===== config.mk =====
export PLATFORM = ihp-sg13g2
export DESIGN_NAME = mio_bus_ctrl
export DESIGN_NICKNAME = d
export VERILOG_FILES = /design/src/rtl/mio_bus_ctrl_pkg.sv /design/src/rtl/mio_addr_decode.sv /design/src/rtl/mio_bus_ctrl.sv
export SDC_FILE = /design/constraint.sdc
export NUM_CORES = 1
export LEC_CHECK = 0
export BUFFER_PORTS_ARGS = -buffer_cell sg13g2_buf_4
export CORE_AREA = 20 20 185 188
export DETAILED_ROUTE_END_ITERATION = 10
export DIE_AREA = 0 0 205 208
export PLACE_DENSITY = 0.85
export SLEW_MARGIN = 20
export SYNTH_ARGS = -nofsm -noshare
export SYNTH_HDL_FRONTEND = slang
export SYNTH_SLANG_ARGS = --single-unit

===== constraint.sdc =====
create_clock -name clk -period 2.4 [get_ports clk]
set_input_delay 0.72 -clock clk [delete_from_list [all_inputs] [get_ports clk]]
set_output_delay 0.72 -clock clk [all_outputs]
set_load 0.01 [all_outputs]

===== src/rtl/mio_bus_ctrl_pkg.sv =====
// Shared types for the MIO bus controller: region codes, base nibbles, FSM states.
// Also used by the CPU-side debug display through mio_addr_decode.
package mio_bus_ctrl_pkg;

    typedef enum logic [2:0] {
        REG_RAM,
        REG_VRAM,
        REG_GPIO,
        REG_CNT,
        REG_NONE
    } region_t;

    localparam logic [3:0] VRAM_BASE = 4'h4;
    localparam logic [3:0] GPIO_BASE = 4'hE;
    localparam logic [3:0] CNT_BASE  = 4'hF;

    typedef enum logic [1:0] {
        ST_IDLE,
        ST_RAM_WAIT,
        ST_RESP
    } state_t;

    // RAM occupies the four lowest 256 MB windows (nibbles 0x0..0x3).
    function automatic logic is_ram_nibble(input logic [3:0] nib);
        return nib[3:2] == 2'b00;
    endfunction

endpackage


===== src/rtl/mio_addr_decode.sv =====
// Combinational region decode of the top address nibble; zero latency.
// Pure function of its input, so no flow control is involved.
module mio_addr_decode
    import mio_bus_ctrl_pkg::*;
(
    input  logic [3:0] addr_hi,
    output region_t    region,
    output logic       unmapped
);

    always_comb begin
        region = REG_NONE;
        if (is_ram_nibble(addr_hi)) begin
            region = REG_RAM;
        end else if (addr_hi == VRAM_BASE) begin
            region = REG_VRAM;
        end else if (addr_hi == GPIO_BASE) begin
            region = REG_GPIO;
        end else if (addr_hi == CNT_BASE) begin
            region = REG_CNT;
        end
        unmapped = (region == REG_NONE);
    end

endmodule


===== src/rtl/mio_bus_ctrl.sv =====
// CPU memory/IO bus controller: peripherals answer 1 cycle after decode, RAM after RAM_LAT+2.
// The CPU holds its request until mio_ready; request changes outside IDLE are ignored.
module mio_bus_ctrl
    import mio_bus_ctrl_pkg::*;
#(
    parameter int          RAM_AW   = 10,
    parameter int          RAM_LAT  = 1,
    parameter int          VRAM_AW  = 15,
    parameter logic [31:0] GPIO_RST = 32'h0000_0000
) (
    input  logic               clk,
    input  logic               reset,
    input  logic [31:0]        cpu_addr,
    input  logic [31:0]        cpu_wdata,
    input  logic               cpu_mem_r,
    input  logic               cpu_mem_w,
    output logic [31:0]        cpu_rdata,
    output logic               mio_ready,
    output logic [RAM_AW-1:0]  ram_addr,
    output logic [31:0]        ram_wdata,
    output logic               ram_en,
    output logic               ram_we,
    input  logic [31:0]        ram_rdata,
    output logic [VRAM_AW-1:0] vram_addr,
    output logic [31:0]        vram_wdata,
    output logic               vram_we,
    input  logic [31:0]        gpio_in,
    output logic [31:0]        gpio_out,
    output logic               bus_err
);

    localparam logic [2:0] LAT_INIT = 3'(RAM_LAT);

    state_t      state;
    region_t     region;
    logic        unmapped;
    logic [2:0]  wait_cnt;
    logic        is_write;
    logic [31:0] counter;
    logic [31:0] periph_rdata;
    logic        req;
    logic        dual;
    logic        accept;
    logic        cnt_wr;
    logic        unused_addr;

    mio_addr_decode u_decode (
        .addr_hi  (cpu_addr[31:28]),
        .region   (region),
        .unmapped (unmapped)
    );

    assign req    = cpu_mem_r | cpu_mem_w;
    assign dual   = cpu_mem_r & cpu_mem_w;
    assign accept = (state == ST_IDLE) && req;
    assign cnt_wr = accept && cpu_mem_w && (region == REG_CNT);

    // Only some address bits feed the RAM/VRAM word addresses; the rest are don't-care.
    assign unused_addr = ^cpu_addr;

    always_comb begin
        periph_rdata = '0;
        case (region)
            REG_GPIO: periph_rdata = gpio_in;
            REG_CNT:  periph_rdata = counter;
            default:  periph_rdata = '0;
        endcase
    end

    // Free-running counter; a CPU store at the decode edge replaces that edge's increment.
    always_ff @(posedge clk or negedge reset) begin
        if (!reset) begin
            counter <= '0;
        end else if (cnt_wr) begin
            counter <= cpu_wdata;
        end else begin
            counter <= counter + 32'd1;
        end
    end

    always_ff @(posedge clk or negedge reset) begin
        if (!reset) begin
            state      <= ST_IDLE;
            mio_ready  <= 1'b0;
            cpu_rdata  <= '0;
            ram_en     <= 1'b0;
            ram_we     <= 1'b0;
            vram_we    <= 1'b0;
            gpio_out   <= GPIO_RST;
            bus_err    <= 1'b0;
            ram_addr   <= '0;
            ram_wdata  <= '0;
            vram_addr  <= '0;
            vram_wdata <= '0;
            is_write   <= 1'b0;
            wait_cnt   <= '0;
        end else begin
            case (state)
                ST_IDLE: begin
                    if (req) begin
                        is_write   <= cpu_mem_w;
                        ram_addr   <= cpu_addr[RAM_AW+1:2];
                        ram_wdata  <= cpu_wdata;
                        vram_addr  <= cpu_addr[VRAM_AW+1:2];
                        vram_wdata <= cpu_wdata;
                        if (unmapped || dual) begin
                            bus_err <= 1'b1;
                        end
                        if (region == REG_RAM) begin
                            state    <= ST_RAM_WAIT;
                            wait_cnt <= LAT_INIT;
                            ram_en   <= 1'b1;
                            ram_we   <= cpu_mem_w;
                        end else begin
                            state     <= ST_RESP;
                            mio_ready <= 1'b1;
                            if (!cpu_mem_w) begin
                                cpu_rdata <= periph_rdata;
                            end else if (region == REG_GPIO) begin
                                gpio_out <= cpu_wdata;
                            end else if (region == REG_VRAM) begin
                                vram_we <= 1'b1;
                            end
                        end
                    end
                end
                ST_RAM_WAIT: begin
                    ram_en <= 1'b0;
                    ram_we <= 1'b0;
                    if (wait_cnt == 3'd0) begin
                        state     <= ST_RESP;
                        mio_ready <= 1'b1;
                        if (!is_write) begin
                            cpu_rdata <= ram_rdata;
                        end
                    end else begin
                        wait_cnt <= wait_cnt - 3'd1;
                    end
                end
                ST_RESP: begin
                    mio_ready <= 1'b0;
                    vram_we   <= 1'b0;
                    state     <= ST_IDLE;
                end
                default: begin
                    state <= ST_IDLE;
                end
            endcase
        end
    end

endmodule

# Yosys cells after proc, flatten, opt, wreduce, memory -nomap -nowiden
# Cells that the tools add are included.
[op_classes] n_addsub=2 n_eq_ne=19 muxes=36 bitwise=3 reduce_logical=20
[ops] cell="two-way mux 32 bit" count=6
[ops] cell="one-hot mux 32 bit (2 select lines)" count=2
[ops] cell="adder 32 x 1 -> 32 bit, second input constant" count=1
[ops] cell="two-way mux 3 bit" count=7
[ops] cell="inequality test 2 bit, second input constant" count=8
[ops] cell="two-way mux 1 bit" count=12
[ops] cell="AND reduction 6 bit" count=2
[ops] cell="equality test 4 bit, second input constant" count=2
[ops] cell="AND reduction 4 bit" count=2
[ops] cell="equality test 3 x 2 -> 1 bit, second input constant" count=2
[ops] cell="logical NOT 3 bit" count=2
[ops] cell="two-way mux 2 bit" count=3
[ops] cell="one-hot mux 1 bit (2 select lines)" count=3
[ops] cell="one-hot mux 3 bit (2 select lines)" count=1
[ops] cell="AND reduction 3 bit" count=2
[ops] cell="AND reduction 5 bit" count=1
[ops] cell="equality test 4 x 3 -> 1 bit, second input constant" count=1
[ops] cell="logical NOT 2 bit" count=2
[ops] cell="inequality test 2 x 1 -> 1 bit, second input constant" count=2
[ops] cell="one-hot mux 2 bit (2 select lines)" count=1
[ops] cell="AND reduction 2 bit" count=2
[ops] cell="nonzero test 2 bit" count=2
[ops] cell="equality test 3 x 1 -> 1 bit, second input constant" count=1
[ops] cell="equality test 3 bit, second input constant" count=1
[ops] cell="other kinds (10)" count=12
[totals] register_bits=164 input_bits=132 output_inout_bits=158 elab_cells=94

# Longest topological paths before layout
# Gate-level depths: netlist of run 1.
[logic_depth] word_depth=12 ltp_mapped=8 ltp_nobuf=5

# Cells and area by module
# Synthesis of run 1 repeated with hierarchy kept, for this count alone.
[hier_totals] cells_unflattened=666 hier_area_um2=13252.8
[by_module_without_submodules] module="mio_bus_ctrl" n_inst=1 cells_each=657 area_per_inst_um2=13167.6 seq_area_each_um2=7544.3
[by_module_without_submodules] module="mio_addr_decode" n_inst=1 cells_each=9 area_per_inst_um2=85.3 seq_area_each_um2=0.0

# Worst setup path after synthesis of run 1
# Ideal clock, no wire load.
[synth_path] path_type="input to register" from="input port cpu_mem_w" to="register vram_wdata[0]" setup_time_ns=0.122 arrival_time_ns=1.573 required_time_ns=2.278 slack_ns=0.705 cell_stages=7 n_path_buf=4 path_cell_list="buf_2 -> nor2_1 -> nand2b_1 -> buf_1 -> buf_2 -> buf_2 -> mux2_1"
[synth_via] elab_chain_len=2
[synth_lines] element="from (decl)" line_no="mio_bus_ctrl.sv:16" rtl="input logic cpu_mem_w,"
[synth_lines] element="bitwise OR 1 bit" line_no="mio_bus_ctrl.sv:53" rtl="assign req = cpu_mem_r | cpu_mem_w;"
[synth_lines] element="AND reduction 2 bit (no line)"
[synth_lines] element="to (signal assigned)" line_no="mio_bus_ctrl.sv:105" rtl="vram_wdata <= cpu_wdata;"
[synth_lines] element="to (decl)" line_no="mio_bus_ctrl.sv:25" rtl="output logic [31:0] vram_wdata,"
# Every way passes these cells.
# A chain may end at the register's enable or synchronous reset.

# Final worst setup path of run 1
[layout_path] from="input port cpu_addr[31]" to="register cpu_rdata[14]"
[layout_via] elab_chain_len=11 word_cells_on_any_way=18 classes_between="eq/ne: 6; mux: 9; reduce/logical: 3"
[layout_lines] element="from (decl)" line_no="mio_bus_ctrl.sv:13" rtl="input logic [31:0] cpu_addr,"
[layout_lines] element="equality test 4 bit" line_no="mio_addr_decode.sv:19" rtl="end else if (addr_hi == CNT_BASE) begin"
[layout_lines] element="two-way mux 3 bit" line_no="mio_addr_decode.sv:19"
[layout_lines] element="two-way mux 3 bit" line_no="mio_addr_decode.sv:17" rtl="end else if (addr_hi == GPIO_BASE) begin"
[layout_lines] element="two-way mux 3 bit" line_no="mio_addr_decode.sv:15" rtl="end else if (addr_hi == VRAM_BASE) begin"
[layout_lines] element="two-way mux 3 bit *" line_no="mio_addr_decode.sv:13" rtl="if (is_ram_nibble(addr_hi)) begin"
[layout_lines] element="equality test 3 x 2 -> 1 bit" line_no="mio_bus_ctrl.sv:63" rtl="case (region)"
[layout_lines] element="one-hot mux 32 bit (2 select lines)" line_no="mio_bus_ctrl.sv:63"
[layout_lines] element="two-way mux 32 bit" line_no="mio_bus_ctrl.sv:117" rtl="if (!cpu_mem_w) begin"
[layout_lines] element="two-way mux 32 bit" line_no="mio_bus_ctrl.sv:109" rtl="if (region == REG_RAM) begin"
[layout_lines] element="two-way mux 32 bit" line_no="mio_bus_ctrl.sv:100" rtl="if (req) begin"
[layout_lines] element="one-hot mux 32 bit (2 select lines)" line_no="mio_bus_ctrl.sv:98" rtl="case (state)"
[layout_lines] element="to (signal assigned)" line_no="mio_bus_ctrl.sv:118" rtl="cpu_rdata <= periph_rdata;"
[layout_lines] element="to (signal assigned)" line_no="mio_bus_ctrl.sv:134" rtl="cpu_rdata <= ram_rdata;"
[layout_lines] element="to (decl)" line_no="mio_bus_ctrl.sv:17" rtl="output logic [31:0] cpu_rdata,"
# Mark *: on every way between the ends. The rest lies on a longest branch, timed or not. The select of a mux whose other input is x is not followed.

==> metrics.txt, run 1 <==
status complete, but fails checks; violated checks max-fanout violations; Seq pwr share 47.5%; multiplexer share of the synthesized area 11.42%; Post-CTS Resized 0; Yosys warnings 1; commonest non-fill, non-tap cell in the layout buf_4; CP most frequent cell buf_1; top_reg_cell synth dfrbpq_1; crit path max fanout 8; Yosys cell types 31; PD cells 639.3 mW/mm²; worst-case hold path end point cpu_rdata[9]; max cap viols 0; logic gate share of total power 28.4%; pins over their slew limit 0; leading cell types in the layout, fill and taps excluded 278 x buf_4, 154 x dfrbpq_1, 100 x o21ai_1; first-pass GRT wire length 48.52 mm; Num CTS Buffers 49; Metal2 Wirelength 16.96 mm; Crit. path cell count 8; die width 205 µm; Post-DP HPWL 26.29 mm; # IOs 290; Core ar. 0.02676 mm²; postcts setup bufs 0; clock skew 5.925 ps; Final period util 73.39%; Total Wirelength 33.24 mm; tap cells 0; Area Growth Syn to Fin 42.35%; max-fanout violation count 1; crit path launch type input port; die height 208 µm; Compound-Gate Fraction of Synth Area 11.25%; detailed-route via count 5963; GP Congestion 0.5952; CP Data Required Time 2640 ps; FF+latch area 0.007544 mm²; crit path DAT 2000 ps; initial antenna violation count 0; Remaining DRCs 0; Port-buffer cells 276; Synth Net Count 785; hold_buf cts 0; max frequency 567.8 MHz; CTS tree built; clock buffer depth 3; Initial Util 48.69%; CP bufs+invs 4; RSZ-0062 raised after global routing no; Hold Crit Start cpu_rdata[9]; DR WL Metal4 1.014 mm; Worst R2R Start counter[0]; dpl cells 930; pin count of the biggest net entering global routing 17; root buf cell buf_8; Crit path largest cell delay 220 ps; Post-Syn Instances 653; Critical Path End Type flip-flop; worst skew pair latency 370 ps; Setup TNS 0 ps; Synth Area per Inst 19.95 µm²; Total GRT Usage 10.26%; Setup Viol. Count Final 0; P_sw 2.863 mW; hold crit path type flip-flop to flip-flop; critical path class input port to flip-flop; hold path depth 2; via count of the first global-routing pass 6145; Clk pwr share 24.1%; CTS Sinks 154; Sw Ratio 24.15%; final hold violation count 0; diodes inserted 0; die footprint 0.04264 mm²; Layout fillers 1159; Top delay family on crit path buffers and inverters; Rel. slew slack 84.54%; post-route ant nets 0; clk slew on worst S/H paths 20 ps; slowest CP cell buf_1; Post-Syn Area 0.01303 mm²; # H-tree levels 5; Cell Chain, Critical Path buf_4, nand3_1, nor2_2, buf_1, buf_1, buf_1, a221oi_1, o21ai_1; share of cells above drive strength 1 34.62%; FF+latch count, synth 154; min cycle time layout 1761 ps; per-cell routed wire length 33.74 µm; multi-input logic area 0.004667 mm²; FP Rows 43; reg2reg end counter[30]; Finished Layout Cells 985; DRT Pass-1 Iters 4; R2R Setup Slk 740 ps; Int Power 8.993 mW; simple-gate share of the synthesized area 9.804%; worst vdd ir 0.005450 V; Core Util, Final 69.31%; Final nets 1113; DRT iter0 DRCs 265; XOR/XNOR share of the synthesized area 3.342%; Worst Tran Pin Value 387.6 ps; Via density 6.054; register area share after synthesis 57.90%; reg2reg path depth 7; largest family of logic cells by synthesized area multiplexers; Metal3 WL 15.25 mm; grt ovf 0; Pleak 696.1 nW
==> worst max-delay path by stage <==
| stage | from | end | slack, ps |
|---|---|---|---|
| after floorplan | cpu_mem_w | vram_wdata[0] | 700 |
| after global placement | cpu_addr[31] | gpio_out[14] | 320 |
| after detailed placement | cpu_addr[31] | cpu_rdata[17] | 290 |
| after CTS | cpu_addr[31] | cpu_rdata[17] | 670 |
| after global routing | counter[0] | counter[30] | 540 |
| final | cpu_addr[31] | cpu_rdata[14] | 640 |
==> registers in the layout, indices dropped and copies added, names as in the netlist <==
register    flops
wait_cnt        3
cpu_rdata      32
ram_addr        9
is_write        1
state           2
vram_we         1
gpio_out       32
mio_ready       1
ram_we          1
vram_wdata     32
counter        32
bus_err         1
ram_en          1
vram_addr       6
==> power by group through the flow <==
stage	clock network [mW]	logic, mW	registers [mW]
after detailed placement	0	3.39	5.65
final	2.86	3.36	5.63
after global routing	3.01	3.61	5.73
after global placement	0	3.30	5.62
after CTS	2.88	3.41	5.64
after floorplan	0	1.45	5.61
==> worst reg2reg max path, delay by kind of cell (launching register included) <==
family / cells / stage delay [ps]
simple gates: 3 / 640
flops: 1 / 250
compound gates: 1 / 100
xor+xnor: 1 / 130
buf+inv: 2 / 410
==> per-stage QoR <==
| stage | cell area (µm²) | setup slack [ps] | hold slack (ps) | total power [mW] |
|---|---|---|---|---|
| finish | 18550 | 638.7 | 285.9 | 11.86 |
| global route | 18550 | 535.6 | 296.9 | 12.35 |
| CTS | 18550 | 674.4 | 286.7 | 11.93 |
| detailed placement | 17010 | 294.6 | 279.1 | 9.034 |
| global placement | 17010 | 316.9 | 276.0 | 8.925 |
| floorplan | 13030 | 704.7 | 263.7 | 7.064 |
==> Yosys cell counts (2+ instances only) <==
library cell / n / area [µm²]
dfrbpq_1: 154 / 7544
o21ai_1: 100 / 907.2
mux2_1: 82 / 1488
nand2_1: 76 / 551.6
buf_1: 67 / 486.3
a221oi_1: 32 / 464.5
xor2_1: 22 / 319.3
buf_2: 17 / 154.2
nand4_1: 15 / 163.3
nor2_1: 11 / 79.83
inv_1: 9 / 48.99
nand3_1: 9 / 81.65
xnor2_1: 8 / 116.1
and2_1: 5 / 45.36
nand2b_1: 5 / 45.36
nor3_1: 5 / 45.36
a21oi_1: 4 / 36.29
and3_1: 4 / 50.80
and4_1: 4 / 58.06
buf_4: 4 / 58.06
a22oi_1: 3 / 32.55
buf_8: 3 / 70.76
nand3b_1: 3 / 38.10
a21o_1: 2 / 25.40
nor4_2: 2 / 43.55
or2_1: 2 / 18.14
==> kinds of logic (layout without fill, tap and decap cells) <==
group / Yosys count / after routing
flops: 154 / 154
xor+xnor: 30 / 30
mux: 82 / 82
compound gates: 141 / 141
buf+inv: 100 / 432
simple gates: 146 / 146
==> metal layers <==
layer   vias up  part of all wire (%)  track usage (%)
Metal4        2                   3.1           0.4860
Metal1     3058                     -                -
Metal5        -                 0.033                0
Metal2     2762                    51            25.28
Metal3      141                    46            16.40
==> area by class of cell <==
type / instances / share of cell area (%)
Clock inverter: 6 / 0.1761
Sequential cell: 154 / 40.68
Multi-Input combinational cell: 399 / 25.16
Inverter: 9 / 0.2641
Clock buffer: 49 / 8.110
Timing Repair Buffer: 368 / 25.61
No activity file was read; power rests on OpenSTA's default activity.
==> inputs of run 2 (changes only) <==
- ABC_AREA: default -> 1
- CORE_AREA: 20 20 185 188 -> 20 20 189 192
- DIE_AREA: 0 0 205 208 -> 0 0 209 212
- PLACE_DENSITY: 0.85 -> 0.84
- clock period: 2.4 -> 1.5 ns (I/O delays scaled with it)
==> run 2 against run 1 <==
  * The run ends with max-fanout violations, negative setup slack unresolved
  * Global-route usage is 0.23 points higher
  * First-iteration DRC count grew 53%
  * Final cell count rose by 18%
  * Clock skew increased by 2.0 ps
  * Die area grew 3.9%
  * Critical path depth is 7 higher
  * Combinational power grew 75%
  * Sequential cell count did not move
  * Wire length up 6.1%
  * Design area grew 2.7%
  * Non-clock buffer count up 55
  * Critical endpoint is now counter[31]
==> metrics.txt, run 2 <==
commonest non-fill, non-tap cell in the layout buf_4; Yosys cell types 27 (-13%); Yosys warnings 1 (unchanged); post-route ant nets 0 (unchanged); Crit path largest cell delay 180 ps (-40 ps); Core ar. 0.02802 mm² (+4.7%); max cap viols 0 (unchanged); CP Data Required Time 1750 ps (-890 ps); reg2reg path depth 15 (+8); Top delay family on crit path simple AND/OR/NAND/NOR gates; DRT iter0 DRCs 406 (+53%); Placed Area 0.01743 mm² (+2.4%); slowest CP cell dfrbpq_2; Num CTS Buffers 49 (unchanged); final hold violation count 0 (unchanged); Pleak 749.4 nW (+7.6%); RSZ-0062 raised after global routing yes; via count of the first global-routing pass 6827 (+11%); pin count of the biggest net entering global routing 17 (unchanged); Placement Setup Slack -396.3 ps (-690.9 ps); first-pass GRT wire length 51.90 mm (+7.0%); hold crit path type input port to flip-flop; crit path launch type flip-flop; CP bufs+invs 1 (-3); Critical Path End Type flip-flop; Worst Tran Pin Value 283.3 ps (-104.2 ps); Setup TNS -4643 ps (-4643 ps); hold path depth 3 (+1); die width 209 µm (+2.0%); Power Total 19.62 mW (+65%); root buf cell buf_8; logic gate share of total power 29.9% (+1.5 points); dpl cells 1095 (+18%); die footprint 0.04431 mm² (+3.9%); hold_buf cts 0 (unchanged); max-fanout violation count 1 (unchanged); tap cells 0 (unchanged); Via density 5.836 (-3.6%); leading area contributor after synthesis dfrbpq_1; detailed-route via count 6758 (+13%); final setup margin -412.4 ps (-1051 ps); Int Power 14.55 mW (+62%); Final Hold Slack 257.5 ps (-28.40 ps); Synth Area per Inst 16.76 µm² (-16%); Synth Net Count 899 (+15%); synth cell count leaders 156 x o21ai_1, 154 x dfrbpq_1, 129 x nand2_1, 85 x buf_1, 75 x inv_1; per-cell routed wire length 30.45 µm (-9.7%); most common cell in the netlist o21ai_1; pins over their slew limit 0 (unchanged); Finished Layout Cells 1158 (+18%); PD cells 1030 mW/mm² (+61%); R2R Setup Slk -410 ps (-1150 ps); Total GRT Usage 10.49% (+0.23 points); Metal3 WL 15.52 mm (+1.7%); worst skew pair latency 370 ps (about the same); top post-synthesis cells by area dfrbpq_1 59%, o21ai_1 11%, nand2_1 7.3%; P_sw 5.072 mW (+77%); status complete, but fails checks; Crit. path cell count 15 (+7); register area share after synthesis 58.69% (+0.78 points); Post-DP HPWL 28.70 mm (+9.2%); clock buffer depth 3 (unchanged); violated checks max-fanout violations, negative setup slack; Total Wirelength 35.27 mm (+6.1%); Final period util 127.5%; FF+latch count, synth 154 (unchanged); Clk pwr share 23.3% (-0.8 points); top_reg_cell synth dfrbpq_1; diodes inserted 0 (unchanged); # H-tree levels 5 (unchanged); Final nets 1286 (+16%); Remaining DRCs 0 (unchanged); Area Growth Syn to Fin 48.20%; Metal2 Wirelength 19.06 mm (+12%); FP Rows 44 (+2.3%); CTS Sinks 154 (unchanged); critical path class flip-flop to flip-flop; top-area cell type share of the netlist area 58.69% (+0.78 points); CP most frequent cell nor3_2; cell area after layout 0.01905 mm² (+2.7%); Post-Syn Area 0.01286 mm² (-1.3%); die height 212 µm (+1.9%); Sw Ratio 25.85% (+1.7 points); Initial Util 45.88% (-2.8 points); grt ovf 0 (unchanged); max frequency 522.9 MHz; min cycle time layout 1912 ps; leading cell types in the layout, fill and taps excluded 283 x buf_4, 156 x o21ai_1, 151 x dfrbpq_1; Core Util, Final 67.99% (-1.3 points); worst vdd ir 0.02354 V (+330%); GP Congestion 0.5926 (-0.44%); Cell Chain, Critical Path nand2_2, nor3_2, nand4_1, nor3_2, nand4_1, nor3_2, nand4_1, nor3_2, nand4_1, buf_4, nor3_2, nand2_2, nand2_2, nand3_1, nand2_1; DRT Pass-1 Iters 4 (unchanged); Rel. slew slack 88.70% (+4.2 points); CTS tree built; initial antenna violation count 0 (unchanged); DR WL Metal4 689 µm (-32%); clk slew on worst S/H paths 30 ps (about the same); crit path max fanout 5 (-3); clock skew 7.923 ps (+1.999 ps); Post-Syn Instances 767 (+17%); Setup Viol. Count Final 15 (+15); # IOs 290 (unchanged); Port-buffer cells 276 (unchanged); crit path DAT 2160 ps (+160 ps); share of cells above drive strength 1 34.02% (-0.60 points); Seq pwr share 46.7% (-0.8 points)
-- run 2: cell count changes after synthesis, moves of 18 or more --
| cell | change |
|---|---|
| nand2_1 | +53 |
| o21ai_1 | +56 |
| xor2_1 | -20 |
| nor2_1 | +20 |
| inv_1 | +66 |
| mux2_1 | -66 |
| buf_1 | +18 |
-- run 2: layout make-up --
cell class,count,area [µm²]
clock buffer,49,1504
clock inverter,6,32.66
fill,1273,8970
inverter,76,424.6
multi-input combinational,450,4258
sequential,154,7550
timing repair buffer,423,5282
-- run 2: kinds of logic (layout without fill, tap and decap cells) --
family / Yosys count / after routing / share of synthesized area (%)
simple gates: 220 / 220 / 13.87
compound gates: 208 / 208 / 16.15
buf+inv: 163 / 554 / 8.356
flops: 154 / 154 / 58.69
mux: 16 / 16 / 2.258
xor+xnor: 6 / 6 / 0.6775
-- run 2: path summary, 6_finish.rpt --
kind / start / end
worst max-delay path: counter[1] / counter[31]
worst min-delay path: cpu_wdata[31] / counter[31]
worst max register to register: counter[1] / counter[31]
worst min register to register: wait_cnt[2] / wait_cnt[2]
max in group asynchronous: reset / vram_addr[11]
min in group asynchronous: reset / gpio_out[12]
-- run 2: metal layers --
| layer | global-route usage [%] | share of wire, % | vias up |
|---|---|---|---|
| Metal1 | - | - | 3445 |
| Metal3 | 16.22 | 44 | 144 |
| Metal2 | 26.94 | 54 | 3169 |
| Metal4 | 0.1108 | 2.0 | 0 |
| Metal5 | 0 | 0 | - |
-- run 2: power groups by stage --
stage	Clock (mW)	Combinational [mW]	Sequential [mW]
3_5_place_dp	0	5.85	9.19
3_3_place_gp	0	5.68	9.15
2_1_floorplan	0	2.26	9.15
6_report	4.58	5.87	9.17
4_1_cts	4.61	5.91	9.17
5_1_grt	4.81	6.37	9.34
-- run 2: worst register-to-register path, stage by stage (launching register included) --
cell,delay [ps]
dfrbpq_2,180
nand2_2,60
nor3_2,100
nand4_1,160
nor3_2,120
nand4_1,160
nor3_2,110
nand4_1,160
nor3_2,120
nand4_1,120
buf_4,120
nor3_2,150
nand2_2,90
nand2_2,40
nand3_1,70
nand2_1,40
-- run 2: timing repair --
item | CTS | global route
gates resized for setup | 7 | 8
setup endpoints to repair | 15 | 18
setup buffers | 6 | 6
hold endpoints to repair | 0 | 0
gates cloned | 0 | 0
pin swaps | 1 | 4
==> inputs of run 3 (changes only) <==
- CELL_PAD_IN_SITES_DETAIL_PLACEMENT: default -> 1
- CELL_PAD_IN_SITES_GLOBAL_PLACEMENT: default -> 2
- CORE_AREA: 20 20 189 192 -> 20 20 236 239
- DIE_AREA: 0 0 209 212 -> 0 0 256 259
- GPL_TIMING_DRIVEN: default -> 0
- PLACE_DENSITY: 0.84 -> 0.82
==> run 3 against run 2 <==
  * The flow still finishes with violations (max-fanout violations, negative setup slack)
  * Sequential cell count unchanged
  * Clock skew shrank 1.6 ps
  * Global-route usage down 1.7 points
  * First-iteration DRC count is 22% lower
  * Largest cell class unchanged
==> metrics.txt, run 3 (synthesized netlist as in run 2, its figures left out) <==
final hold violation count 0 (unchanged); Core ar. 0.04644 mm² (+66%); clk slew on worst S/H paths 30 ps (about the same); Initial Util 27.68% (-18 points); Total GRT Usage 8.824% (-1.7 points); clock buffer depth 3 (unchanged); die footprint 0.06630 mm² (+50%); Finished Layout Cells 1226 (+5.9%); critical path class flip-flop to flip-flop; Post-DP HPWL 35.84 mm (+25%); hold crit path type input port to flip-flop; Final period util 146.0% (+18 points); Remaining DRCs 0 (unchanged); CP endpoint counter[30]; FP Rows 57 (+30%); per-cell routed wire length 36.55 µm (+20%); first-pass GRT wire length 63.63 mm (+23%); # H-tree levels 5 (unchanged); CP bufs+invs 5 (+4); CP Launch Point counter[1]; hold_buf cts 0 (unchanged); DRT iter0 DRCs 318 (-22%); Core Util, Final 42.71% (-25 points); detailed-route via count 6981 (+3.3%); Hold Crit Start cpu_wdata[29]; crit path DAT 2430 ps (+270 ps); Worst R2R Start counter[1]; status complete, but fails checks; logic gate share of total power 32.8% (+2.9 points); Placed Area 0.01735 mm² (-0.41%); pins over their slew limit 0 (unchanged); slowest CP cell dfrbpq_2; final setup margin -689.8 ps (-277.3 ps); tap cells 0 (unchanged); post-route ant nets 0 (unchanged); Layout fillers 3206 (+150%); CP Data Required Time 1740 ps (about the same); Critical Path End Type flip-flop; Final Hold Slack 256.1 ps (-1.417 ps); worst skew pair latency 370 ps (about the same); Sw Ratio 26.82% (+0.96 points); max-fanout violation count 1 (unchanged); Pleak 1718 nW (+130%); Worst Tran Pin Value 365.3 ps (+81.99 ps); root buf cell buf_8; die width 256 µm (+22%); Top delay family on crit path simple AND/OR/NAND/NOR gates; crit path launch type flip-flop; cell area after layout 0.01983 mm² (+4.1%); pin count of the biggest net entering global routing 17 (unchanged); RSZ-0062 raised after global routing yes; reg2reg path depth 19 (+4); Via density 5.694 (-2.4%); clock skew 6.292 ps (-1.631 ps); P_sw 5.507 mW (+8.6%); # IOs 290 (unchanged); Setup Viol. Count Final 22 (+7); Rel. slew slack 85.43% (-3.3 points); leading cell types in the layout, fill and taps excluded 281 x buf_4, 170 x buf_1, 156 x o21ai_1; Total Wirelength 44.81 mm (+27%); diodes inserted 0 (unchanged); reg2reg end counter[30]; worst vdd ir 0.01905 V (-19%); max cap viols 0 (unchanged); crit path max fanout 3 (-2); grt ovf 0 (unchanged); CTS Sinks 154 (unchanged); Final nets 1354 (+5.3%); initial antenna violation count 0 (unchanged); Int Power 15.03 mW (+3.3%); share of cells above drive strength 1 33.69% (-0.34 points); Crit path largest cell delay 190 ps (about the same); DRT Pass-1 Iters 4 (unchanged); min cycle time layout 2190 ps (+277.3 ps); max frequency 456.7 MHz (-13%); Area Growth Syn to Fin 54.28%; Seq pwr share 44.5% (-2.2 points); die height 259 µm (+22%); Cell Chain, Critical Path nand2_2, nor3_2, buf_1, nand4_1, buf_2, nor3_2, nand4_1, buf_2, nor3_2, nand4_1, nor3_2, nand4_1, buf_4, buf_8, nor2_2, nand2_2, nor2_2, nor2_2, o21ai_1; PD cells 1035 mW/mm² (+0.54%); commonest non-fill, non-tap cell in the layout buf_4; dpl cells 1110 (+1.4%); Clk pwr share 22.7% (-0.6 points); CTS tree built; GP Congestion 0.5530 (-6.7%); via count of the first global-routing pass 7685 (+13%); R2R Setup Slk -690 ps (-280 ps); violated checks max-fanout violations, negative setup slack; Port-buffer cells 276 (unchanged); Crit. path cell count 19 (+4); Num CTS Buffers 49 (unchanged)
==> run 3: changes by cell type in the layout (fill, tap and decap cells not counted), moves of 3 or more <==
cell      previous run  this run
dfrbpq_1           151       148
inv_2                3         6
buf_1              101       170
buf_2               33        22
nor2_1              30        22
nor2_2               3        11
dfrbpq_2             3         6
inv_1               78        72
buf_8               39        49
==> run 3: worst min-delay path by stage <==
stage	end	cells after the start
after CTS	ram_addr[3]	2
after detailed placement	wait_cnt[2]	2
after global placement	wait_cnt[2]	2
after global routing	counter[29]	3
after floorplan	wait_cnt[2]	2
final	counter[29]	3
==> run 3: power groups by stage <==
stage / clock network (mW) / logic [mW] / registers (mW)
global route: 4.90 / 7.36 / 9.31
CTS: 4.71 / 6.59 / 9.15
floorplan: 0 / 2.26 / 9.15
global placement: 0 / 5.88 / 9.13
detailed placement: 0 / 6.19 / 9.16
finish: 4.67 / 6.73 / 9.13
==> run 3: cell type report <==
type                            instances  area (µm²)  area share (%)
Timing Repair Buffer                  404        5213           26.28
Clock buffer                           49        1504           7.584
Sequential cell                       154        7555           38.09
Inverter                               76       453.6           2.287
Buffer                                 87       767.5           3.870
Clock inverter                          6       32.66          0.1647
Multi-Input combinational cell        450        4307           21.72
==> run 3: routing by layer <==
metal | global-route usage, % | share of wire, % | vias up | wire (µm)
Metal1 | - | - | 3576 | -
Metal2 | 22.17 | 55 | 3317 | 24470
Metal3 | 13.97 | 44 | 88 | 19680
Metal4 | 0.09343 | 1.5 | 0 | 664
Metal5 | 0 | 0 | - | 0
==> run 3: repair_timing <==
action	in CTS	in global routing
cloned	0	0
endpoints found under the setup margin	78	77
hold endpoints to repair	0	0
gates resized for setup	52	47
setup buffers	74	35
pin swaps	13	18
==> run 3: stage by stage <==
| step | TNS [ps] | setup WS (ps) | power [mW] |
|---|---|---|---|
| after floorplan | -4768 | -472.3 | 11.41 |
| after global placement | -83680 | -917.3 | 15.01 |
| after detailed placement | -71320 | -1037 | 15.34 |
| after CTS | -11510 | -674.1 | 20.45 |
| after global routing | -15110 | -915.9 | 21.57 |
| final | -10600 | -689.8 | 20.53 |
==> run 3: worst reg2reg max path: stages (launching register included) <==
cell	delay, ps
dfrbpq_2	190
nand2_2	70
nor3_2	110
buf_1	90
nand4_1	80
buf_2	110
nor3_2	120
nand4_1	140
buf_2	130
nor3_2	90
nand4_1	160
nor3_2	130
nand4_1	130
buf_4	120
buf_8	80
nor2_2	70
nand2_2	60
nor2_2	80
nor2_2	40
o21ai_1	70
